Note: the PDK is modified. The flow below ran on IHP SG13G2 with a modified .lib file, in which the cells' delays, pin capacitances and power were randomly rescaled. The results are therefore not those of the original IHP SG13G2. The other PDK files (.lef, .gds, wire RC) are unchanged.

`src/rtl/access_pkg.sv`:
```
// Shared types and sizing helpers for the multi-door access controller.
package access_pkg;

    typedef enum logic [1:0] {
        ST_LOCKED   = 2'd0,
        ST_UNLOCKED = 2'd1,
        ST_LOCKOUT  = 2'd2
    } state_e;

    localparam logic [16:0] MASTER_KEY_DEFAULT = 17'd45675;

    // One timer serves both the unlock and the lockout countdown.
    function automatic int timer_width(input int unlock_cyc, input int lockout_cyc);
        int m;
        m = (unlock_cyc > lockout_cyc) ? unlock_cyc : lockout_cyc;
        return $clog2(m);
    endfunction

    function automatic int fail_width(input int max_tries);
        return (max_tries < 2) ? 1 : $clog2(max_tries);
    endfunction

endpackage

```
`src/rtl/access_channel.sv`:
```
// One door channel: edge detect, password register, fail counter, timer and FSM.
module access_channel
    import access_pkg::*;
#(
    parameter int              PW_W        = 17,
    parameter int              MAX_TRIES   = 3,
    parameter int              UNLOCK_CYC  = 500,
    parameter int              LOCKOUT_CYC = 1000,
    parameter logic [PW_W-1:0] DEFAULT_PW  = '0,
    parameter logic [PW_W-1:0] MASTER_KEY  = PW_W'(MASTER_KEY_DEFAULT)
) (
    input  logic            clk,
    input  logic            rst,
    input  logic            enter,
    input  logic            chg,
    input  logic [PW_W-1:0] pw_in,
    input  logic [PW_W-1:0] pw_new,
    input  logic            alarm_clr,
    output logic            locked,
    output logic            lockout,
    output logic            alarm,
    output logic            accept,
    output logic            reject
);

    localparam int TW = timer_width(UNLOCK_CYC, LOCKOUT_CYC);
    localparam int FW = fail_width(MAX_TRIES);
    localparam logic [TW-1:0] UNLOCK_LOAD  = TW'(UNLOCK_CYC - 1);
    localparam logic [TW-1:0] LOCKOUT_LOAD = TW'(LOCKOUT_CYC - 1);

    state_e          state_q, state_d;
    logic [TW-1:0]   timer_q, timer_d;
    logic [FW-1:0]   fail_q, fail_d;
    logic [PW_W-1:0] pw_q, pw_d;
    logic            enter_q;
    logic            alarm_q, alarm_d;
    logic            accept_q, accept_d;
    logic            reject_q, reject_d;

    logic ev, match, is_master, timer_zero;

    assign ev         = enter & ~enter_q;
    assign is_master  = (pw_in == MASTER_KEY);
    assign match      = (pw_in == pw_q) | is_master;
    assign timer_zero = (timer_q == '0);

    always_comb begin
        state_d  = state_q;
        timer_d  = timer_zero ? '0 : timer_q - TW'(1);
        fail_d   = fail_q;
        pw_d     = pw_q;
        alarm_d  = alarm_q;
        accept_d = 1'b0;
        reject_d = 1'b0;

        // Acknowledge first so a lockout entry in the same cycle re-asserts alarm.
        if (alarm_clr && state_q != ST_LOCKOUT) alarm_d = 1'b0;

        unique case (state_q)
            ST_LOCKOUT: begin
                if (ev && !chg && is_master) begin
                    state_d  = ST_LOCKED;
                    alarm_d  = 1'b0;
                    accept_d = 1'b1;
                end else if (timer_zero) begin
                    state_d = ST_LOCKED;
                end
            end
            default: begin
                if (state_q == ST_UNLOCKED && timer_zero && !ev) state_d = ST_LOCKED;
                if (ev) begin
                    if (match) begin
                        if (!chg) begin
                            state_d  = ST_UNLOCKED;
                            timer_d  = UNLOCK_LOAD;
                            fail_d   = '0;
                            accept_d = 1'b1;
                        end else if (pw_new != '0) begin
                            pw_d     = pw_new;
                            fail_d   = '0;
                            accept_d = 1'b1;
                        end else begin
                            reject_d = 1'b1;
                        end
                    end else begin
                        reject_d = 1'b1;
                        if (int'(fail_q) + 1 == MAX_TRIES) begin
                            state_d = ST_LOCKOUT;
                            alarm_d = 1'b1;
                            timer_d = LOCKOUT_LOAD;
                            fail_d  = '0;
                        end else begin
                            fail_d = fail_q + FW'(1);
                        end
                    end
                end
            end
        endcase
    end

    always_ff @(posedge clk) begin
        if (rst) begin
            state_q  <= ST_LOCKED;
            timer_q  <= '0;
            fail_q   <= '0;
            pw_q     <= DEFAULT_PW;
            enter_q  <= 1'b0;
            alarm_q  <= 1'b0;
            accept_q <= 1'b0;
            reject_q <= 1'b0;
        end else begin
            state_q  <= state_d;
            timer_q  <= timer_d;
            fail_q   <= fail_d;
            pw_q     <= pw_d;
            enter_q  <= enter;
            alarm_q  <= alarm_d;
            accept_q <= accept_d;
            reject_q <= reject_d;
        end
    end

    assign locked  = (state_q != ST_UNLOCKED);
    assign lockout = (state_q == ST_LOCKOUT);
    assign alarm   = alarm_q;
    assign accept  = accept_q;
    assign reject  = reject_q;

endmodule

```
`src/rtl/access_controller.sv`:
```
// Multi-door keypad access controller: unpacks buses and replicates access_channel.
module access_controller
    import access_pkg::*;
#(
    parameter int              N_DOORS     = 4,
    parameter int              PW_W        = 17,
    parameter int              MAX_TRIES   = 3,
    parameter int              UNLOCK_CYC  = 500,
    parameter int              LOCKOUT_CYC = 1000,
    parameter logic [PW_W-1:0] DEFAULT_PW  = '0,
    parameter logic [PW_W-1:0] MASTER_KEY  = PW_W'(MASTER_KEY_DEFAULT)
) (
    input  logic                    clk,
    input  logic                    rst,
    input  logic [N_DOORS-1:0]      enter,
    input  logic [N_DOORS-1:0]      chg,
    input  logic [N_DOORS*PW_W-1:0] pw_in,
    input  logic [N_DOORS*PW_W-1:0] pw_new,
    input  logic [N_DOORS-1:0]      alarm_clr,
    output logic [N_DOORS-1:0]      locked,
    output logic [N_DOORS-1:0]      lockout,
    output logic [N_DOORS-1:0]      alarm,
    output logic [N_DOORS-1:0]      accept,
    output logic [N_DOORS-1:0]      reject
);

    for (genvar gi = 0; gi < N_DOORS; gi++) begin : g_ch
        access_channel #(
            .PW_W        (PW_W),
            .MAX_TRIES   (MAX_TRIES),
            .UNLOCK_CYC  (UNLOCK_CYC),
            .LOCKOUT_CYC (LOCKOUT_CYC),
            .DEFAULT_PW  (DEFAULT_PW),
            .MASTER_KEY  (MASTER_KEY)
        ) u_ch (
            .clk       (clk),
            .rst       (rst),
            .enter     (enter[gi]),
            .chg       (chg[gi]),
            .pw_in     (pw_in[gi*PW_W +: PW_W]),
            .pw_new    (pw_new[gi*PW_W +: PW_W]),
            .alarm_clr (alarm_clr[gi]),
            .locked    (locked[gi]),
            .lockout   (lockout[gi]),
            .alarm     (alarm[gi]),
            .accept    (accept[gi]),
            .reject    (reject[gi])
        );
    end

endmodule

```
`config.mk`:
```
export PLATFORM = ihp-sg13g2
export DESIGN_NAME = access_controller
export DESIGN_NICKNAME = d
export VERILOG_FILES = /design/src/rtl/access_pkg.sv /design/src/rtl/access_channel.sv /design/src/rtl/access_controller.sv
export SDC_FILE = /design/constraint.sdc
export NUM_CORES = 1
export LEC_CHECK = 0
export BUFFER_PORTS_ARGS = -buffer_cell sg13g2_buf_2
export CORE_ASPECT_RATIO = 1.2
export CORE_MARGIN = 20
export CORE_UTILIZATION = 38
export DETAILED_ROUTE_END_ITERATION = 7
export GPL_TIMING_DRIVEN = 0
export LIB_FILES = /design/modified/sg13g2_stdcell_typ_1p20V_25C.lib
export PLACE_DENSITY = 0.57
export SLEW_MARGIN = 20
export SYNTH_ARGS = -nofsm -noshare
export SYNTH_HDL_FRONTEND = slang
export SYNTH_SLANG_ARGS = --single-unit
export TNS_END_PERCENT = 20
```
`constraint.sdc`:
```
create_clock -name clk -period 2.3 [get_ports clk]
set_clock_uncertainty 0.1 [all_clocks]
set_input_delay 0.46 -clock clk [delete_from_list [all_inputs] [get_ports clk]]
set_output_delay 0.46 -clock clk [all_outputs]
set_load 0.005 [all_outputs]
```
`ihp-sg13g2_excerpts/config.mk`:
```
# From ihp-sg13g2/config.mk (excerpt)
# The design's config.mk overrides what is set with ?=.
export DONT_USE_CELLS += \
sg13g2_lgcp_1 \
sg13g2_sighold \
sg13g2_slgcp_1 \
sg13g2_dfrbp_2
export IO_PLACER_V ?= Metal2
export IO_PLACER_H ?= Metal3
export MIN_ROUTING_LAYER    ?= Metal2
export MAX_ROUTING_LAYER    ?= Metal5
```
`ihp-sg13g2_excerpts/tech.lef`:
```
# From ihp-sg13g2/lef/sg13g2_tech.lef (excerpt)
LAYER Metal2
  TYPE ROUTING ;
  DIRECTION VERTICAL ;
  PITCH 0.48 ;
  WIDTH 0.20 ;
END Metal2
LAYER Metal3
  TYPE ROUTING ;
  DIRECTION HORIZONTAL ;
  PITCH 0.42 ;
  WIDTH 0.20 ;
END Metal3
LAYER Metal4
  TYPE ROUTING ;
  DIRECTION VERTICAL ;
  PITCH 0.48 ;
  WIDTH 0.20 ;
END Metal4
LAYER Metal5
  TYPE ROUTING ;
  DIRECTION HORIZONTAL ;
  PITCH 0.42 ;
  WIDTH 0.20 ;
END Metal5
# From ihp-sg13g2/lef/sg13g2_stdcell.lef (excerpt)
SITE CoreSite
  CLASS CORE ;
  SIZE 0.48 BY 3.78 ;
END CoreSite
```
`ihp-sg13g2_excerpts/setRC.tcl`:
```
# From ihp-sg13g2/setRC.tcl (excerpt)
# kohm/um and pF/um, for estimates until the routed wires are extracted.
set_layer_rc -layer Metal2 -resistance 2.53519E-03 -capacitance 1.69121E-04
set_layer_rc -layer Metal3 -resistance 1.54329E-03 -capacitance 1.82832E-04
set_layer_rc -layer Metal4 -resistance 6.31424E-04 -capacitance 1.66454E-04
set_layer_rc -layer Metal5 -resistance 6.84051E-04 -capacitance 8.57431E-05
set_wire_rc -signal -resistance 2.07259E-03 -capacitance 1.73072E-04
set_wire_rc -clock -resistance 2.48603E-03 -capacitance 1.44812E-04
```
`ihp-sg13g2_excerpts/modified/cells.lib`:
```
/* Modified .lib (not the original IHP SG13G2 values) */
/* Excerpt of the modified library that the flow read. Cells: for some kinds of gate, the type with
   the most total area after synthesis (run 1). It also covers part of the worst setup path after
   layout (run 1). Some of that path's arcs have their delay table, with only the index points near
   the path's slews and loads. Where several tables fit an arc's edges, the slowest sets its delay;
   tables that set no delay on this path are left out. The other tables are samples, cut to their
   first index points. Everything else is left out. */
/* /design/modified/sg13g2_stdcell_typ_1p20V_25C.lib (modified) */
library (sg13g2_stdcell_typ_1p20V_25C) {
  delay_model : table_lookup;
  capacitive_load_unit (1,pf);
  leakage_power_unit : "1pW";
  time_unit : "1ns";
  voltage_unit : "1V";
  input_threshold_pct_fall : 50;
  input_threshold_pct_rise : 50;
  nom_voltage : 1.2;
  output_threshold_pct_fall : 50;
  output_threshold_pct_rise : 50;
  slew_lower_threshold_pct_fall : 20;
  slew_lower_threshold_pct_rise : 20;
  slew_upper_threshold_pct_fall : 80;
  slew_upper_threshold_pct_rise : 80;
  power_lut_template (POWER_7x7ds1) {
    variable_1 : input_transition_time;
    variable_2 : total_output_net_capacitance;
  }
  lu_table_template (TIMING_DELAY_7x7ds1) {
    variable_1 : input_net_transition;
    variable_2 : total_output_net_capacitance;
  }
  power_lut_template (passive_POWER_7x1ds1) {
    variable_1 : input_transition_time;
  }
  cell (sg13g2_a21oi_1) {
    area : 9.072;
    cell_leakage_power : 139.662;
    pin (Y) {
      direction : "output";
      function : "!((A1*A2)+B1)";
      max_capacitance : 0.3;
      timing () {
        related_pin : "B1";
        timing_sense : negative_unate;
        timing_type : combinational;
        when : "(A1 * !A2)";
        cell_fall (TIMING_DELAY_7x7ds1) {
          index_1 ("0.0966, 0.174, 0.3294");
          index_2 ("0.001, 0.0234");
          values ( \
            "0.0647513, 0.177169", \
            "0.0817943, 0.227878", \
            "0.103728, 0.303931" \
          );
        }
      }
    }
    pin (A1) {
      direction : "input";
      capacitance : 0.00229058;
    }
    pin (A2) {
      direction : "input";
      capacitance : 0.00231761;
    }
    pin (B1) {
      direction : "input";
      capacitance : 0.0021875;
    }
  }
  cell (sg13g2_and2_1) {
    area : 9.072;
    cell_leakage_power : 143.114;
    pin (X) {
      direction : "output";
      function : "(A*B)";
      max_capacitance : 0.3;
    }
    pin (A) {
      direction : "input";
      capacitance : 0.00256799;
    }
    pin (B) {
      direction : "input";
      capacitance : 0.00256148;
    }
  }
  cell (sg13g2_and4_1) {
    area : 14.5152;
    pin (X) {
      direction : "output";
      function : "(A*B*C*D)";
      max_capacitance : 0.3;
      timing () {
        related_pin : "C";
        timing_sense : positive_unate;
        timing_type : combinational;
        cell_rise (TIMING_DELAY_7x7ds1) {
          index_1 ("0.174, 0.3294, 0.6408");
          index_2 ("0.001, 0.0234");
          values ( \
            "0.244941, 0.356681", \
            "0.289781, 0.40569", \
            "0.35666, 0.479832" \
          );
        }
      }
    }
    pin (A) {
      direction : "input";
      capacitance : 0.00239347;
    }
    pin (B) {
      direction : "input";
      capacitance : 0.00252075;
    }
    pin (C) {
      direction : "input";
      capacitance : 0.0025161;
    }
    pin (D) {
      direction : "input";
      capacitance : 0.00252414;
    }
  }
  cell (sg13g2_buf_1) {
    area : 7.2576;
    cell_leakage_power : 144.515;
    pin (X) {
      direction : "output";
      function : "A";
      max_capacitance : 0.3;
      timing () {
        related_pin : "A";
        timing_sense : positive_unate;
        timing_type : combinational;
        cell_rise (TIMING_DELAY_7x7ds1) {
          index_1 ("0.0186, 0.0966");
          index_2 ("0.0648, 0.108");
          values ( \
            "0.212353, 0.322891", \
            "0.243515, 0.354222" \
          );
        }
      }
    }
    pin (A) {
      direction : "input";
      capacitance : 0.00181071;
    }
  }
  cell (sg13g2_dfrbpq_1) {
    area : 48.9888;
    cell_leakage_power : 832.141;
    pin (Q) {
      direction : "output";
      function : "IQ";
      max_capacitance : 0.3;
      timing () {
        related_pin : "CLK";
        timing_sense : non_unate;
        timing_type : rising_edge;
        cell_rise (TIMING_DELAY_7x7ds1) {
          index_1 ("0.0186, 0.0966");
          index_2 ("0.001, 0.0234, 0.039");
          values ( \
            "0.148496, 0.210478, 0.251628", \
            "0.184189, 0.246717, 0.287977" \
          );
        }
      }
    }
    pin (CLK) {
      direction : "input";
      capacitance : 0.00274198;
      internal_power () {
        rise_power (passive_POWER_7x1ds1) {
          index_1 ("0.0186, 0.0966, 0.174");
          values ( \
            "0.0118201, 0.0114067, 0.011435" \
          );
        }
      }
    }
    pin (D) {
      direction : "input";
      capacitance : 0.00140542;
    }
    pin (RESET_B) {
      direction : "input";
      capacitance : 0.00503579;
    }
    ff (IQ,IQN) {
      clear : "RESET_B'";
      clocked_on : "CLK";
      next_state : "D";
    }
  }
  cell (sg13g2_inv_1) {
    area : 5.4432;
    cell_leakage_power : 64.8933;
    pin (Y) {
      direction : "output";
      function : "!(A)";
      max_capacitance : 0.3;
      timing () {
        related_pin : "A";
        timing_sense : negative_unate;
        timing_type : combinational;
        cell_rise (TIMING_DELAY_7x7ds1) {
          index_1 ("0.0186, 0.0966");
          index_2 ("0.001, 0.0234, 0.039");
          values ( \
            "0.0250889, 0.103574, 0.156327", \
            "0.0485967, 0.155402, 0.210257" \
          );
        }
      }
    }
    pin (A) {
      direction : "input";
      capacitance : 0.00223661;
    }
  }
  cell (sg13g2_mux2_1) {
    area : 18.144;
    cell_leakage_power : 352.265;
    pin (X) {
      direction : "output";
      function : "(!S*A0)+(S*A1)";
      max_capacitance : 0.3;
      timing () {
        related_pin : "S";
        timing_sense : negative_unate;
        timing_type : combinational;
        when : "(A0 * !A1)";
        cell_fall (TIMING_DELAY_7x7ds1) {
          index_1 ("0.174, 0.3294");
          index_2 ("0.001, 0.0234");
          values ( \
            "0.162343, 0.217689", \
            "0.187977, 0.243401" \
          );
        }
      }
      internal_power () {
        related_pin : "S";
        rise_power (POWER_7x7ds1) {
          index_1 ("0.0186, 0.0966, 0.174");
          index_2 ("0.001, 0.0234");
          values ( \
            "0.00925831, 0.00964652", \
            "0.00916514, 0.00953366", \
            "0.00913331, 0.00942962" \
          );
        }
      }
    }
    pin (A0) {
      direction : "input";
      capacitance : 0.00294738;
    }
    pin (A1) {
      direction : "input";
      capacitance : 0.00305769;
    }
    pin (S) {
      direction : "input";
      capacitance : 0.00535333;
    }
  }
  cell (sg13g2_nand3_1) {
    area : 9.072;
    cell_leakage_power : 149.958;
    pin (Y) {
      direction : "output";
      function : "!(A*B*C)";
      max_capacitance : 0.3;
    }
    pin (A) {
      direction : "input";
      capacitance : 0.00218863;
    }
    pin (B) {
      direction : "input";
      capacitance : 0.00228721;
    }
    pin (C) {
      direction : "input";
      capacitance : 0.00226417;
    }
  }
  cell (sg13g2_nand4_1) {
    area : 10.8864;
    pin (Y) {
      direction : "output";
      function : "!(A*B*C*D)";
      max_capacitance : 0.3;
      timing () {
        related_pin : "D";
        timing_sense : negative_unate;
        timing_type : combinational;
        cell_fall (TIMING_DELAY_7x7ds1) {
          index_1 ("0.0186, 0.0966, 0.174");
          index_2 ("0.001, 0.0234");
          values ( \
            "0.102036, 0.320895", \
            "0.133817, 0.356682", \
            "0.155595, 0.385526" \
          );
        }
      }
    }
    pin (A) {
      direction : "input";
      capacitance : 0.00218198;
    }
    pin (B) {
      direction : "input";
      capacitance : 0.00228786;
    }
    pin (C) {
      direction : "input";
      capacitance : 0.00230209;
    }
    pin (D) {
      direction : "input";
      capacitance : 0.0022795;
    }
  }
  cell (sg13g2_nor2b_1) {
    area : 9.072;
    cell_leakage_power : 207.11;
    pin (Y) {
      direction : "output";
      function : "!(A+!B_N)";
      max_capacitance : 0.3;
      internal_power () {
        related_pin : "B_N";
        rise_power (POWER_7x7ds1) {
          index_1 ("0.0186, 0.0966, 0.174");
          index_2 ("0.001, 0.0234");
          values ( \
            "0.00331804, 0.00344523", \
            "0.00324227, 0.00340508", \
            "0.00321691, 0.00336645" \
          );
        }
      }
    }
    pin (A) {
      direction : "input";
      capacitance : 0.00277731;
    }
    pin (B_N) {
      direction : "input";
      capacitance : 0.00215263;
    }
  }
  cell (sg13g2_nor4_1) {
    area : 10.8864;
    pin (Y) {
      direction : "output";
      function : "!(A+B+C+D)";
      max_capacitance : 0.3;
      timing () {
        related_pin : "D";
        timing_sense : negative_unate;
        timing_type : combinational;
        cell_rise (TIMING_DELAY_7x7ds1) {
          index_1 ("0.0966, 0.174, 0.3294");
          index_2 ("0.001, 0.0234, 0.039");
          values ( \
            "0.134037, 0.512624, 0.770595", \
            "0.160632, 0.550567, 0.808319", \
            "0.199121, 0.631308, 0.890693" \
          );
        }
      }
    }
    pin (A) {
      direction : "input";
      capacitance : 0.00283741;
    }
    pin (B) {
      direction : "input";
      capacitance : 0.00285285;
    }
    pin (C) {
      direction : "input";
      capacitance : 0.00282371;
    }
    pin (D) {
      direction : "input";
      capacitance : 0.00269096;
    }
  }
  cell (sg13g2_o21ai_1) {
    area : 9.072;
    cell_leakage_power : 155.767;
    pin (Y) {
      direction : "output";
      function : "!((A1+A2)*B1)";
      max_capacitance : 0.3;
      timing () {
        related_pin : "A1";
        timing_sense : negative_unate;
        timing_type : combinational;
        cell_rise (TIMING_DELAY_7x7ds1) {
          index_1 ("0.0186, 0.0966");
          index_2 ("0.001, 0.0234, 0.039");
          values ( \
            "0.0641678, 0.214682, 0.317745", \
            "0.0915344, 0.245791, 0.349125" \
          );
        }
      }
    }
    pin (A1) {
      direction : "input";
      capacitance : 0.00259609;
    }
    pin (A2) {
      direction : "input";
      capacitance : 0.00257226;
    }
    pin (B1) {
      direction : "input";
      capacitance : 0.00247142;
    }
  }
  cell (sg13g2_or3_1) {
    area : 12.7008;
    cell_leakage_power : 154.842;
    pin (X) {
      direction : "output";
      function : "(A+B+C)";
      max_capacitance : 0.3;
      timing () {
        related_pin : "A";
        timing_sense : positive_unate;
        timing_type : combinational;
        cell_rise (TIMING_DELAY_7x7ds1) {
          index_1 ("0.0186, 0.0966");
          index_2 ("0.001, 0.0234");
          values ( \
            "0.0729487, 0.149383", \
            "0.119149, 0.196029" \
          );
        }
      }
    }
    pin (A) {
      direction : "input";
      capacitance : 0.00194567;
    }
    pin (B) {
      direction : "input";
      capacitance : 0.00189572;
    }
    pin (C) {
      direction : "input";
      capacitance : 0.00180231;
    }
  }
  cell (sg13g2_tiehi) {
    area : 7.2576;
    cell_leakage_power : 110.906;
    pin (L_HI) {
      direction : "output";
      function : "1";
    }
  }
  cell (sg13g2_xnor2_1) {
    area : 14.5152;
    cell_leakage_power : 186.976;
    pin (Y) {
      direction : "output";
      function : "!(A^B)";
      max_capacitance : 0.3;
      timing () {
        related_pin : "A";
        timing_sense : non_unate;
        timing_type : combinational;
        cell_rise (TIMING_DELAY_7x7ds1) {
          index_1 ("0.0186, 0.0966");
          index_2 ("0.001, 0.0234, 0.039");
          values ( \
            "0.0576599, 0.1976, 0.292928", \
            "0.0868541, 0.231698, 0.327412" \
          );
        }
      }
    }
    pin (A) {
      direction : "input";
      capacitance : 0.00550935;
    }
    pin (B) {
      direction : "input";
      capacitance : 0.00498654;
    }
  }
}
```
# results with the modified .lib
# Yosys cells after proc, flatten, opt, wreduce, memory -nomap -nowiden
# Cells that the tools add are included.
# Widths: inputs -> output; s select.
[totals]
regBits = 140
input_bits = 150
out_inout_bits = 20
word_cells = 280
[classes]
addsub = 12
n_eq_ne = 36
mux = 132
n_bitwise = 20
reduce_logical = 48
[op_table]
columns = ["cell", "n"]
rows = [
  ["$mux 10", 24],
  ["$eq 32x3->1 const B", 4],
  ["$mux 2", 48],
  ["$eq 17x16->1 const B", 4],
  ["$eq 17x17->1", 4],
  ["$reduce_bool 17->1", 4],
  ["$mux 1", 60],
  ["$logic_not 10->1", 4],
  ["$sub 10x1->10 const B", 4],
  ["$ne 3x3->1 const B", 8],
  ["$logic_and 1x1->1", 20],
  ["$reduce_and 5->1", 4],
  ["$add 2x1->3 const B", 4],
  ["$not 1->1", 12],
  ["$reduce_and 3->1", 4],
  ["$reduce_or 3->1", 4],
  ["$add 2x1->2 const B", 4],
  ["$eq 2x1->1 const B", 4],
  ["$eq 2x2->1 const B", 4],
  ["$logic_not 1->1", 8],
  ["$ne 2x1->1 const B", 4],
  ["$ne 2x2->1 const B", 4],
  ["$and 1x1->1", 4],
  ["$or 1x1->1", 4],
]

# Longest topological paths before layout
# Gate-level depths: netlist (run 1).
[logic_depth]
ltp_word = 9
mapped_depth = 8
ltp_nobuf = 6

# Modules after synthesis
# Synthesis (run 1) repeated with hierarchy kept, for this count alone.
[hier_totals]
cells_unflattened = 930
hier_area_um2 = 15288.1
[by_module_without_submodules]
columns = ["module", "instances", "cells_each", "area_per_inst_um2", "seq_area_each_um2"]
rows = [
  ["access_channel (g_ch[0].u_ch ...)", 2, 231, 3741.3, 1714.6],
  ["access_channel (g_ch[3].u_ch)", 1, 238, 3946.3, 1714.6],
  ["access_channel (g_ch[2].u_ch)", 1, 230, 3859.2, 1714.6],
]

# Worst setup path after synthesis (run 1)
# Ideal clock, no wire load.
[synth_timing]
path_kind = "in2reg"
startpoint = "input pw_in[2]"
endpoint = "register g_ch[0].u_ch.pw_q[10]"
setup_ps = 114
arrival_time_ps = 1716
required_ps = 2086
setup_slack_ps = 369
cell_stages = 8
path_cell_list = "nor4_2 nand3_1 nor4_2 a21oi_2 nor4_2 buf_8 buf_16 mux2_1"
[synth_between]
elab_chain_len = 3
[synth_rtl]
columns = ["element", "line_no", "rtl"]
rows = [
  ["start, declared", "access_controller.sv:17", "input logic [N_DOORS*PW_W-1:0] pw_in,"],
  ["$eq 17x17->1 / $eq 17x16->1 (equally long branches)", "access_channel.sv:44, access_channel.sv:43", ""],
  ["$or 1x1->1 (*)", "access_channel.sv:44", "assign match = (pw_in == pw_q) | is_master;"],
  ["$reduce_and 5->1 (no source line) (*)", "--", ""],
  ["end signal, assigned", "access_channel.sv:115", "pw_q <= pw_d;"],
  ["end, declared", "access_channel.sv:34", "logic [PW_W-1:0] pw_q, pw_d;"],
]
# Every way passes the cells marked *; elsewhere a longest branch is shown, timed or not.
# A chain may end at the register's enable or synchronous reset.

# Final worst setup path (run 1)
[layout_timing]
startpoint = "input pw_in[56]"
endpoint = "register g_ch[3].u_ch.pw_q[16]"
[layout_between]
elab_chain_len = 3
[layout_rtl]
columns = ["element", "line_no"]
rows = [
  ["$eq 17x17->1 / $eq 17x16->1 (equally long branches)", "access_channel.sv:44, access_channel.sv:43"],
  ["$or 1x1->1 (*)", "access_channel.sv:44"],
  ["$reduce_and 5->1 (no source line) (*)", "--"],
  ["end signal, assigned", "access_channel.sv:115"],
  ["end, declared", "access_channel.sv:34"],
]
# Marks and branches as above.

# Cells and area after synthesis (run 1), for the excerpt's cell types
[synth_cell_usage]
columns = ["cell", "n", "area_um2"]
rows = [
  ["dfrbpq_1", 140, 6858.4],
  ["nor2b_1", 118, 1070.5],
  ["mux2_1", 58, 1052.4],
  ["xnor2_1", 71, 1030.6],
  ["a21oi_1", 87, 789.3],
  ["buf_1", 65, 471.7],
  ["o21ai_1", 47, 426.4],
  ["nand3_1", 46, 417.3],
  ["nor4_1", 24, 261.3],
  ["nand4_1", 22, 239.5],
  ["and2_1", 16, 145.2],
  ["or3_1", 11, 139.7],
  ["inv_1", 24, 130.6],
  ["and4_1", 5, 72.6],
  ["tiehi", 1, 7.3],
  ["types not in the excerpt (21)", 213, 2275.2],
  ["total", 948, 15387.9],
]

# Worst setup path after layout (run 1), arc by arc
# With extracted wires. A load is pins plus wire; the timer also models wire resistance, so a delay can differ from the table's value at that load.
[layout_path_start]
path_kind = "in2reg"
port_arrival_ns = 0.4600
[layout_arcs]
columns = ["cell", "arc", "edges", "input_wire_delay_ns", "input_transition_ns", "output_load_pF", "cell_delay_ns", "out_arrival_ns"]
rows = [
  ["buf_2", "A->X", "rise->rise", 0.0000, 0.0001, 0.0130, 0.0601, 0.5202],
  ["nand4_1", "D->Y", "rise->fall", 0.0001, 0.0333, 0.0037, 0.1341, 0.6544],
  ["nor4_1", "D->Y", "fall->rise", 0.0000, 0.0977, 0.0050, 0.2022, 0.8566],
  ["and4_1", "C->X", "rise->rise", 0.0001, 0.2080, 0.0212, 0.3562, 1.2128],
  ["a21oi_1", "B1->Y", "rise->fall", 0.0003, 0.1464, 0.0082, 0.1187, 1.3319],
  ["nor4_1", "C->Y", "fall->rise", 0.0001, 0.1438, 0.0026, 0.2116, 1.5436],
  ["buf_2", "A->X", "rise->rise", 0.0000, 0.1680, 0.0683, 0.1993, 1.7429],
  ["buf_8", "A->X", "rise->rise", 0.0016, 0.1339, 0.0166, 0.1028, 1.8473],
  ["buf_1", "A->X", "rise->rise", 0.0001, 0.0250, 0.0665, 0.2188, 2.0662],
  ["mux2_1", "S->X", "rise->fall", 0.0007, 0.2525, 0.0045, 0.1839, 2.2508],
]
[layout_path_end]
arrival_time_ns = 2.2508
required_ns = 2.4054
setup_slack_ns = 0.1546

# results with the modified .lib
==> flow_metrics.tcl, run 1 <==
set metrics [dict create \
    routed_wl_um 34600 \
    fin_setup_tns_ps 0 \
    finalSetupViolCount 0 \
    die-area_sq_um 58300 \
    holdCritPathClass "in2reg" \
    power_frac_clock_pct 32.9 \
    cts_tree "built" \
    path_clk_slew_ps 30 \
    metal3_length_um 15600 \
    synth_comb_area_leader "simple AND/OR/NAND/NOR gates" \
    die_height_um 260 \
    initial_core_util_pct 39.0 \
    hpwlAfterDp_um 27900 \
    synth-seq-cells 140 \
    synth_top_flop_cell "dfrbpq_1" \
    num_tap_cells 0 \
    nets 1491 \
    vias 7458 \
    syn2layout_area_growth_pct 29.2 \
    synth.cell_area_sq_um 15400 \
    fin_ws_ps 155 \
    ant_nets 0 \
    min_from "enter[3]" \
    max_freq_mhz 466 \
    hold_viol 0 \
    synth_compound_area_share_pct 9.13 \
    drt-pass1-iter-count 4 \
    yosys.cell_types.count 36 \
    gr-usage-all-layers_pct 7.94 \
    internal_power_uw 6150 \
    vdd_drop_max_mv 4.68 \
    relSlewSlack_pct 78.4 \
    final_area_sq_um 19900 \
    r2r_start "g_ch[3].u_ch.pw_q[9]$_SDFFE_PP0P_" \
    r2r_slack_ps 220 \
    failed_checks "fanout limit" \
    reg2reg_to "g_ch[3].u_ch.pw_q[16]$_SDFFE_PP0P_" \
    end_kind "flop" \
    status "finished, violations left" \
    wl_per_cell_um 25.6 \
    synthTopCellsByArea "dfrbpq_1, nor2b_1, mux2_1" \
    start_kind "input port" \
    required_ps 2410 \
    crit_type "in2reg" \
    cts.sinks 140 \
    rsz0062_at_grt "false" \
    whs_endpoint "g_ch[3].u_ch.enter_q$_SDFF_PP0_" \
    place.port_buffers 168 \
    htree_levels 5 \
    synth_xor_area_share_pct 7.92 \
    placed_cell_area_sq_um 18200 \
    die_w_um 224 \
    diodes 0 \
    drive_above_1_share_pct 19.8 \
    syn_avg_cell_area_sq_um 16.2 \
    grt_pass1_wl_um 53100 \
    layout.filler_cells 2362 \
    ys_warn_count 1 \
    tightest_slew_ps 542 \
    power.density_nw_per_um2 386 \
    numCtsBuffers 49 \
    yosysSeqAreaShare_pct 44.6 \
    finalCriticalPeriod_ps 2150 \
    via_per_inst 5.52 \
    slew_violations 0 \
    grt_max_degree 17 \
    antenna_found_initial 0 \
    wl_metal2_um 18500 \
    min_period_over_period_pct 93.3 \
    synth_simple_gate_area_share_pct 25.1 \
    wl_metal4_um 535 \
    synthMuxAreaShare_pct 7.49 \
    crit_fanout 8 \
    yosysTopAreaCell "dfrbpq_1" \
    globalplace.congestion 0.571 \
    core_sq_um 39500 \
    placementRows 57 \
    fanout_violations 1 \
    pre_cts_ws_ps -279 \
    final_util_pct 50.3 \
    ios 170 \
    synthCells 948 \
    grt_overflow_total 0 \
    critPathArrivalTime_ps 2250 \
    cap_violations 0 \
    r2r_cells 9 \
    holdPathStages 2 \
    p_sw_uw 1510 \
    static-leakage-power_uw 2.40 \
    grt_pass1_vias 7917 \
    remaining_drc_errors 0 \
    finalPower_uw 7660 \
    power_frac_seq_pct 51.9 \
    insertion_delay_ps 320 \
    p_sw_share_pct 19.7 \
    synth_top_area_share_pct 44.6 \
    pwr-share-comb_pct 15.2 \
    cts_buffer_depth 3 \
    clock-root-buffer "buf_8" \
    drt_iter0_markers 348 \
]
## layer usage
layer	track usage [%]	vias to the layer above	part of all wire, %
Metal1	-	3998	-
Metal2	19.8	3354	53
Metal3	12.7	102	45
Metal4	0	4	1.5
Metal5	0	-	0.043
## synthesized netlist by cell type (4+ instances only)
cell           instances
dfrbpq_1             140
nor2b_1              118
a21oi_1               87
xnor2_1               71
buf_1                 65
mux2_1                58
nand2_1               53
o21ai_1               47
nand3_1               46
nand2b_1              35
inv_1                 24
nor4_1                24
nor2_1                23
nor3_1                23
nand4_1               22
and2_1                16
xor2_1                13
or3_1                 11
buf_2                  9
nor4_2                 8
a21o_1                 6
nand3b_1               6
and4_1                 5
mux2_2                 5
nor3_2                 5
or2_1                  5
a221oi_1               4
dlygate4sd2_1          4
or4_1                  4
## worst max-delay path by stage
| stage | from | slack [ps] | to | depth (start not counted) |
|---|---|---|---|---|
| after floorplan | pw_in[2] | 370 | g_ch[0].u_ch.pw_q[10]$_SDFFE_PP0P_ | 8 |
| after global placement | pw_new[9] | -90 | g_ch[0].u_ch.accept$_SDFF_PP0_ | 7 |
| after detailed placement | pw_new[9] | -280 | g_ch[0].u_ch.pw_q[10]$_SDFFE_PP0P_ | 9 |
| after CTS | pw_new[9] | 50 | g_ch[0].u_ch.pw_q[10]$_SDFFE_PP0P_ | 9 |
| after global routing | g_ch[3].u_ch.pw_q[9]$_SDFFE_PP0P_ | 20 | g_ch[3].u_ch.pw_q[14]$_SDFFE_PP0P_ | 9 |
| final | pw_in[56] | 150 | g_ch[3].u_ch.pw_q[16]$_SDFFE_PP0P_ | 10 |
## state kept, by name, summed over array words and instances (netlist names)
signal,cells
g_ch.u_ch.pw_q,68
g_ch.u_ch.alarm,4
g_ch.u_ch.enter_q,4
g_ch.u_ch.state_q,8
g_ch.u_ch.fail_q,8
g_ch.u_ch.reject,4
g_ch.u_ch.accept,4
g_ch.u_ch.timer_q,40
## repair_timing
action / 4_1_cts / 5_1_grt
hold buffers: 0 / 0
gates resized for setup: 0 / 2
setup endpoints to repair: 0 / 9
setup buffers: 0 / 2
## logic make-up after synthesis
family	Yosys count
XOR/XNOR	84
flip-flops	140
buffers and inverters	108
other	1
AO/OA/AOI/OAI	148
AND/OR/NAND/NOR	404
multiplexers	63
## stage by stage
step | std cells | hold WS (ps)
after CTS | 1349 | 203
after detailed placement | 1288 | 211
after global placement | 1255 | 213
after floorplan | 1087 | 194
after global routing | 1351 | 181
final | 1351 | 217
## power groups by stage
stage	sequential [uW]	clock (uW)	combinational (uW)
final	3980	2520	1170
after global routing	4000	2670	1310
after CTS	3980	2550	1170
after detailed placement	4010	0	1150
after global placement	4000	0	1130
after floorplan	3980	0	868
## area by class of cell
type / count / area (sq um) / share of cell area [%]
multi-input cells: 699 / 7660 / 38.5
flip-flops and latches: 140 / 6860 / 34.5
repair buffers: 203 / 1780 / 8.95
clock buffers: 61 / 1680 / 8.44
tie cells: 140 / 1020 / 5.11
plain buffers: 84 / 757 / 3.81
inverters: 24 / 131 / 0.657
## placed cells by master (no fill, tap or decap), drive strengths merged
cell / instances
xor2: 13
nand3b: 6
buf: 343
nand2: 53
o21ai: 47
nor4: 32
and4: 5
nor3: 28
inv: 24
dlygate4sd2: 4
nand4: 22
nor2b: 118
a21oi: 90
nand3: 46
nand2b: 35
or3: 11
or2: 5
a221oi: 4
dfrbpq: 140
a22oi: 1
and2: 16
or4: 4
a21o: 6
dlygate4sd1: 1
tiehi: 140
xnor2: 71
mux2: 63
nor2: 23
## critical path: stages
cell	delay, ps
buf_2	60
nand4_1	130
nor4_1	200
and4_1	360
a21oi_1	120
nor4_1	210
buf_2	200
buf_8	100
buf_1	220
mux2_1	180
Power figures use the tool's default switching activity.
==> run 2: changes to the inputs <==
--- a/config.mk
+++ b/config.mk
@@ -7,7 +7,6 @@
 export LEC_CHECK = 0
 export BUFFER_PORTS_ARGS = -buffer_cell sg13g2_buf_2
 export CORE_ASPECT_RATIO = 1.2
-export CORE_MARGIN = 20
 export CORE_UTILIZATION = 38
 export DETAILED_ROUTE_END_ITERATION = 7
 export GPL_TIMING_DRIVEN = 0
# results with the modified .lib
==> flow_metrics.tcl, run 2 (synthesis results as in run 1) <==
set metrics [dict create \
    crit_type "in2reg" \
    end_kind "flop" \
    max_freq_mhz 463 \
    cp_top_family "simple AND/OR/NAND/NOR gates" \
    cts.sinks 140 \
    ant_nets 0 \
    cp_cell_sequence "buf_2 > nand2b_1 > nor4_1 > and4_1 > a21oi_1 > nor4_1 > buf_2 > buf_8 > buf_1 > mux2_1" \
    pre_cts_ws_ps -367 \
    finalSetupViolCount 0 \
    hpwlAfterDp_um 27200 \
    die_w_um 219 \
    wl_metal4_um 438 \
    cp_slowest_cell "and4_1" \
    final_cells 1352 \
    drt-pass1-iter-count 6 \
    largest_reg_flops 68 \
    initial_core_util_pct 39.0 \
    drt_iter0_markers 376 \
    hold_viol 0 \
    core_sq_um 39500 \
    place.port_buffers 168 \
    placementRows 57 \
    via_per_inst 5.38 \
    cap_violations 0 \
    worst-path-stages 10 \
    die_height_um 255 \
    numCtsBuffers 49 \
    grt_overflow_total 0 \
    holdCritPathClass "reg2reg" \
    htree_levels 5 \
    vias 7278 \
    required_ps 2390 \
    routed_wl_um 33800 \
    rsz0062_at_grt "false" \
    antenna_found_initial 0 \
    static-leakage-power_uw 2.41 \
    vdd_drop_max_mv 5.29 \
    wl_metal2_um 18500 \
    start_kind "input port" \
    holdWs_ps 215 \
    remaining_drc_errors 0 \
    grt_max_degree 17 \
    gr-usage-all-layers_pct 8.13 \
    wl_per_cell_um 25.0 \
    status "finished, violations left" \
    final_common_cell "buf_2" \
    crit_fanout 8 \
    cp_num_buf_inv 4 \
    fanout_violations 1 \
    fin_ws_ps 141 \
    r2r_cells 9 \
    min_period_over_period_pct 93.8 \
    cts_tree "built" \
    path_clk_slew_ps 20 \
    top_register "g_ch.u_ch.pw_q" \
    failed_checks "fanout limit" \
    grt_pass1_wl_um 52200 \
    ios 170 \
    grt_pass1_vias 7920 \
    power.density_nw_per_um2 385 \
    finalCriticalPeriod_ps 2160 \
    syn2layout_area_growth_pct 29.2 \
    dp_cells 1288 \
    globalplace.congestion 0.565 \
    diodes 0 \
    final_cell_mix "buf_2, dfrbpq_1, tiehi" \
    cts_buffer_depth 3 \
    critPathArrivalTime_ps 2250 \
    nets 1492 \
    die-area_sq_um 55900 \
    num_tap_cells 0 \
    slowest_delay_ps 330 \
    insertion_delay_ps 310 \
    clock-root-buffer "buf_8" \
    slew_violations 0 \
    drive_above_1_share_pct 19.7 \
    holdPathStages 2 \
    metal3_length_um 14900 \
    tightest_slew_ps 491 \
    relSlewSlack_pct 80.4 \
    top_regs "g_ch.u_ch.pw_q (68), g_ch.u_ch.timer_q (40)" \
]
-- run 2: cell count changes in the layout (fill, tap and decap cells not counted) --
cell and change:
nor3_1 -1, nor3_2 +1, buf_1 +1, nor4_1 +1, nor4_2 -1
-- run 2: worst paths after layout --
path                                                           end  slack, ps                         startpoint
worst min register to register   g_ch[1].u_ch.pw_q[3]$_SDFFE_PP0P_        220  g_ch[1].u_ch.pw_q[3]$_SDFFE_PP0P_
worst max register to register  g_ch[3].u_ch.pw_q[15]$_SDFFE_PP0P_        300  g_ch[3].u_ch.pw_q[9]$_SDFFE_PP0P_
worst min-delay path             g_ch[1].u_ch.pw_q[3]$_SDFFE_PP0P_        220  g_ch[1].u_ch.pw_q[3]$_SDFFE_PP0P_
worst max-delay path            g_ch[3].u_ch.pw_q[15]$_SDFFE_PP0P_        140                          pw_in[53]
-- run 2: area by class of cell --
type,instances,area [sq um]
clock buffer,61,1680
multi-input combinational,699,7650
inverter,24,131
timing repair buffer,204,1790
fill,2339,19600
sequential,140,6860
buffer,84,757
tie,140,1020
-- run 2: metal layers --
metal   vias to the layer above  part of all wire (%)  GRT usage (%)
Metal2                     3200                    55           20.1
Metal5                        -                     0              0
Metal3                       68                    44           13.0
Metal1                     4010                     -              -
Metal4                        0                   1.3         0.0707
-- run 2: through the flow --
step	total power [uW]	instance area [sq um]	setup TNS, ps	util, %
6_report	7650	19900	0	50.3
5_1_grt	7990	19900	0	50.3
4_1_cts	7690	19800	0	50.2
3_5_place_dp	5150	18200	-8960	46.0
3_3_place_gp	5130	17900	-1020	45.4
2_1_floorplan	4850	16400	0	-
-- run 2: power by group --
part           internal [uW]  total, uW  switching [uW]
clock network           1680       2520             835
logic                    583       1160             578
registers               3880       3980            92.9
-- run 2: worst register-to-register path, delay by kind of cell, from the launching register on --
kind            cells  stage delay [ps]
xor+xnor            1              120
buf+inv             3              530
mux                 1              180
simple gates        3              620
compound gates      1              170
flops               1              170
-- run 2: repair_timing --
action,4_1_cts,5_1_grt
cloned,0,0
endpoints found under the setup margin,8,24
setup buffers,0,3
resized for setup,1,2
hold buffers,0,0
pin swaps,0,2
==> run 3: changes to the inputs <==
--- a/config.mk
+++ b/config.mk
@@ -5,13 +5,16 @@
 export SDC_FILE = /design/constraint.sdc
 export NUM_CORES = 1
 export LEC_CHECK = 0
+export ABC_AREA = 1
 export BUFFER_PORTS_ARGS = -buffer_cell sg13g2_buf_2
+export CELL_PAD_IN_SITES_DETAIL_PLACEMENT = 2
+export CELL_PAD_IN_SITES_GLOBAL_PLACEMENT = 2
 export CORE_ASPECT_RATIO = 1.2
-export CORE_UTILIZATION = 38
+export CORE_UTILIZATION = 35
 export DETAILED_ROUTE_END_ITERATION = 7
 export GPL_TIMING_DRIVEN = 0
 export LIB_FILES = /design/modified/sg13g2_stdcell_typ_1p20V_25C.lib
-export PLACE_DENSITY = 0.57
+export PLACE_DENSITY = 0.81
 export SLEW_MARGIN = 20
 export SYNTH_ARGS = -nofsm -noshare
 export SYNTH_HDL_FRONTEND = slang
# results with the modified .lib
==> flow_metrics.tcl, run 3 <==
set metrics [dict create \
    cp_num_buf_inv 5 \
    p_sw_uw 1730 \
    pre_cts_ws_ps -392 \
    die-area_sq_um 60200 \
    fanout_violations 1 \
    pwr-share-comb_pct 16.2 \
    grt_max_degree 17 \
    r2r_cells 16 \
    synth_top_cells_by_count "inv_1, o21ai_1, nand2_1" \
    globalplace.congestion 0.579 \
    die_height_um 265 \
    clock-root-buffer "buf_8" \
    largest_reg_flops 68 \
    die_w_um 227 \
    core_sq_um 43400 \
    finalCriticalPeriod_ps 2080 \
    yosys.cell_types.count 24 \
    r2r_start "g_ch[3].u_ch.pw_q[14]$_SDFFE_PP0P_" \
    ys_warn_count 1 \
    final_common_cell "inv_1" \
    nets 1723 \
    yosysTopAreaCell "dfrbpq_1" \
    num_tap_cells 0 \
    vias 7945 \
    diodes 0 \
    synthTopCellsByArea "dfrbpq_1, o21ai_1, nand2_1" \
    yosys.cell_count.top_type "inv_1" \
    finalSetupViolCount 0 \
    synthCells 1180 \
    rsz0062_at_grt "false" \
    relSlewSlack_pct 79.2 \
    wl_metal4_um 262 \
    fin_ws_ps 217 \
    place.port_buffers 168 \
    gr-usage-all-layers_pct 9.28 \
    holdCritPathClass "reg2reg" \
    top_register "g_ch.u_ch.pw_q" \
    end_kind "flop" \
    yosysSeqAreaShare_pct 44.3 \
    tightest_slew_ps 521 \
    syn2layout_area_growth_pct 29.0 \
    critPathCapture "g_ch[2].u_ch.pw_q[12]$_SDFFE_PP0P_" \
    required_ps 2380 \
    cts.sinks 140 \
    cp_cell_sequence "buf_2 > nor2_1 > nand3_1 > nor2_1 > nand4_1 > o21ai_1 > buf_1 > nand2_1 > or2_1 > buf_1 > buf_1 > buf_1 > nand2b_1 > nor2b_1" \
    power.density_nw_per_um2 393 \
    metal3_length_um 16700 \
    cts_buffer_depth 3 \
    wl_metal2_um 24400 \
    drt-pass1-iter-count 4 \
    critPathArrivalTime_ps 2160 \
    power_frac_clock_pct 32.5 \
    slowest_delay_ps 170 \
    path_clk_slew_ps 20 \
    hold_viol 0 \
    grt_pass1_wl_um 63500 \
    cts_tree "built" \
    crit_path_start "pw_in[48]" \
    insertion_delay_ps 310 \
    vdd_drop_max_mv 10.6 \
    via_per_inst 5.02 \
    status "finished, violations left" \
    worst-path-stages 14 \
    power_frac_seq_pct 51.4 \
    grt_overflow_total 0 \
    dr.max_layer_used "Metal4" \
    slew_violations 0 \
    synth-seq-cells 140 \
    syn_avg_cell_area_sq_um 13.1 \
    cap_violations 0 \
    crit_type "in2reg" \
    initial_core_util_pct 35.6 \
    reg2reg_to "g_ch[3].u_ch.pw_q[16]$_SDFFE_PP0P_" \
    final_cell_mix "inv_1, o21ai_1, buf_2" \
    max_freq_mhz 480 \
    routed_wl_um 41400 \
    cp_slowest_cell "buf_1" \
    cts_hold_buffers 0 \
    wl_per_cell_um 26.1 \
    hpwlAfterDp_um 33300 \
    synth_top_flop_cell "dfrbpq_1" \
    remaining_drc_errors 0 \
    cp_top_family "simple AND/OR/NAND/NOR gates" \
    grt_pass1_vias 8992 \
    holdWs_ps 205 \
    top_regs "g_ch.u_ch.pw_q (68), g_ch.u_ch.timer_q (40)" \
    internal_power_uw 6130 \
    numCtsBuffers 49 \
    failed_checks "fanout limit" \
    synth_top_area_share_pct 44.3 \
    static-leakage-power_uw 2.78 \
    ios 170 \
    crit_fanout 8 \
    placementRows 60 \
    htree_levels 5 \
    synth.cell_area_sq_um 15500 \
    ant_nets 0 \
    start_kind "input port" \
    antenna_found_initial 0 \
    cp_common_cell "buf_1" \
    r2r_slack_ps 270 \
    min_period_over_period_pct 90.6 \
    p_sw_share_pct 22.0 \
    drt_iter0_markers 276 \
    drive_above_1_share_pct 16.1 \
]
run 3: power groups by stage:
stage	combinational, uW	sequential [uW]	clock, uW
2_1_floorplan	871	4030	0
3_3_place_gp	1170	4050	0
3_5_place_dp	1260	4060	0
4_1_cts	1290	4040	2590
5_1_grt	1480	4050	2720
6_report	1270	4030	2550
run 3: per-layer routing:
layer / up-vias / GRT usage, %
Metal5: - / 0
Metal2: 3481 / 24.8
Metal1: 4414 / -
Metal3: 50 / 13.5
Metal4: 0 / 0
run 3: area by class of cell:
type	instances	area [sq um]
Clock buffer	61	1680
Sequential cell	140	6860
Fill cell	3010	23500
Tie cell	140	1020
Buffer	62	481
Inverter	213	1160
Multi-Input combinational cell	764	6980
Timing Repair Buffer	203	1790
run 3: through the flow:
step | setup TNS, ps | util, % | cells | total power (uW) | instance area (sq um)
floorplan | 0 | - | 1319 | 4900 | 16500
global placement | -755 | 41.4 | 1487 | 5220 | 18000
detailed placement | -4790 | 41.9 | 1517 | 5320 | 18200
CTS | 0 | 45.8 | 1578 | 7910 | 19900
global route | 0 | 46.0 | 1583 | 8260 | 20000
finish | 0 | 46.0 | 1583 | 7850 | 20000
run 3: cells by family after synthesis:
kind of cell           synth area share, %
buffers and inverters                 10.6
AND/OR/NAND/NOR                       28.0
XOR/XNOR                              6.19
AO/OA/AOI/OAI                         10.8
flip-flops                            44.3
other                               0.0469
run 3: how the worst min path moves through the flow:
stage / start / end / slack [ps] / depth (start not counted)
after floorplan: g_ch[2].u_ch.timer_q[0]$_SDFF_PP0_ / g_ch[2].u_ch.timer_q[0]$_SDFF_PP0_ / 180 / 1
after global placement: g_ch[2].u_ch.timer_q[0]$_SDFF_PP0_ / g_ch[2].u_ch.timer_q[0]$_SDFF_PP0_ / 200 / 1
after detailed placement: g_ch[2].u_ch.timer_q[0]$_SDFF_PP0_ / g_ch[2].u_ch.timer_q[0]$_SDFF_PP0_ / 200 / 1
after CTS: enter[2] / g_ch[2].u_ch.enter_q$_SDFF_PP0_ / 210 / 3
after global routing: enter[2] / g_ch[2].u_ch.enter_q$_SDFF_PP0_ / 210 / 3
final: g_ch[2].u_ch.timer_q[0]$_SDFF_PP0_ / g_ch[2].u_ch.timer_q[0]$_SDFF_PP0_ / 200 / 1
run 3: worst register-to-register path, stage by stage, from the launching register on:
cell	delay, ps
dfrbpq_1	200
xnor2_1	110
nand2_1	90
nor2_1	100
nand3_1	140
o21ai_1	150
buf_2	120
nand2_1	70
inv_1	50
nand2_1	100
buf_4	120
inv_2	60
buf_2	120
buf_4	100
buf_2	110
nand2_2	70
nor2b_1	110
run 3: what timing repair did:
| action | 4_1_cts | 5_1_grt |
|---|---|---|
| pin swaps | 1 | 2 |
| setup buffers | 0 | 5 |
| setup endpoints to repair | 8 | 10 |
| resized for setup | 3 | 3 |
| hold endpoints to repair | 0 | 0 |
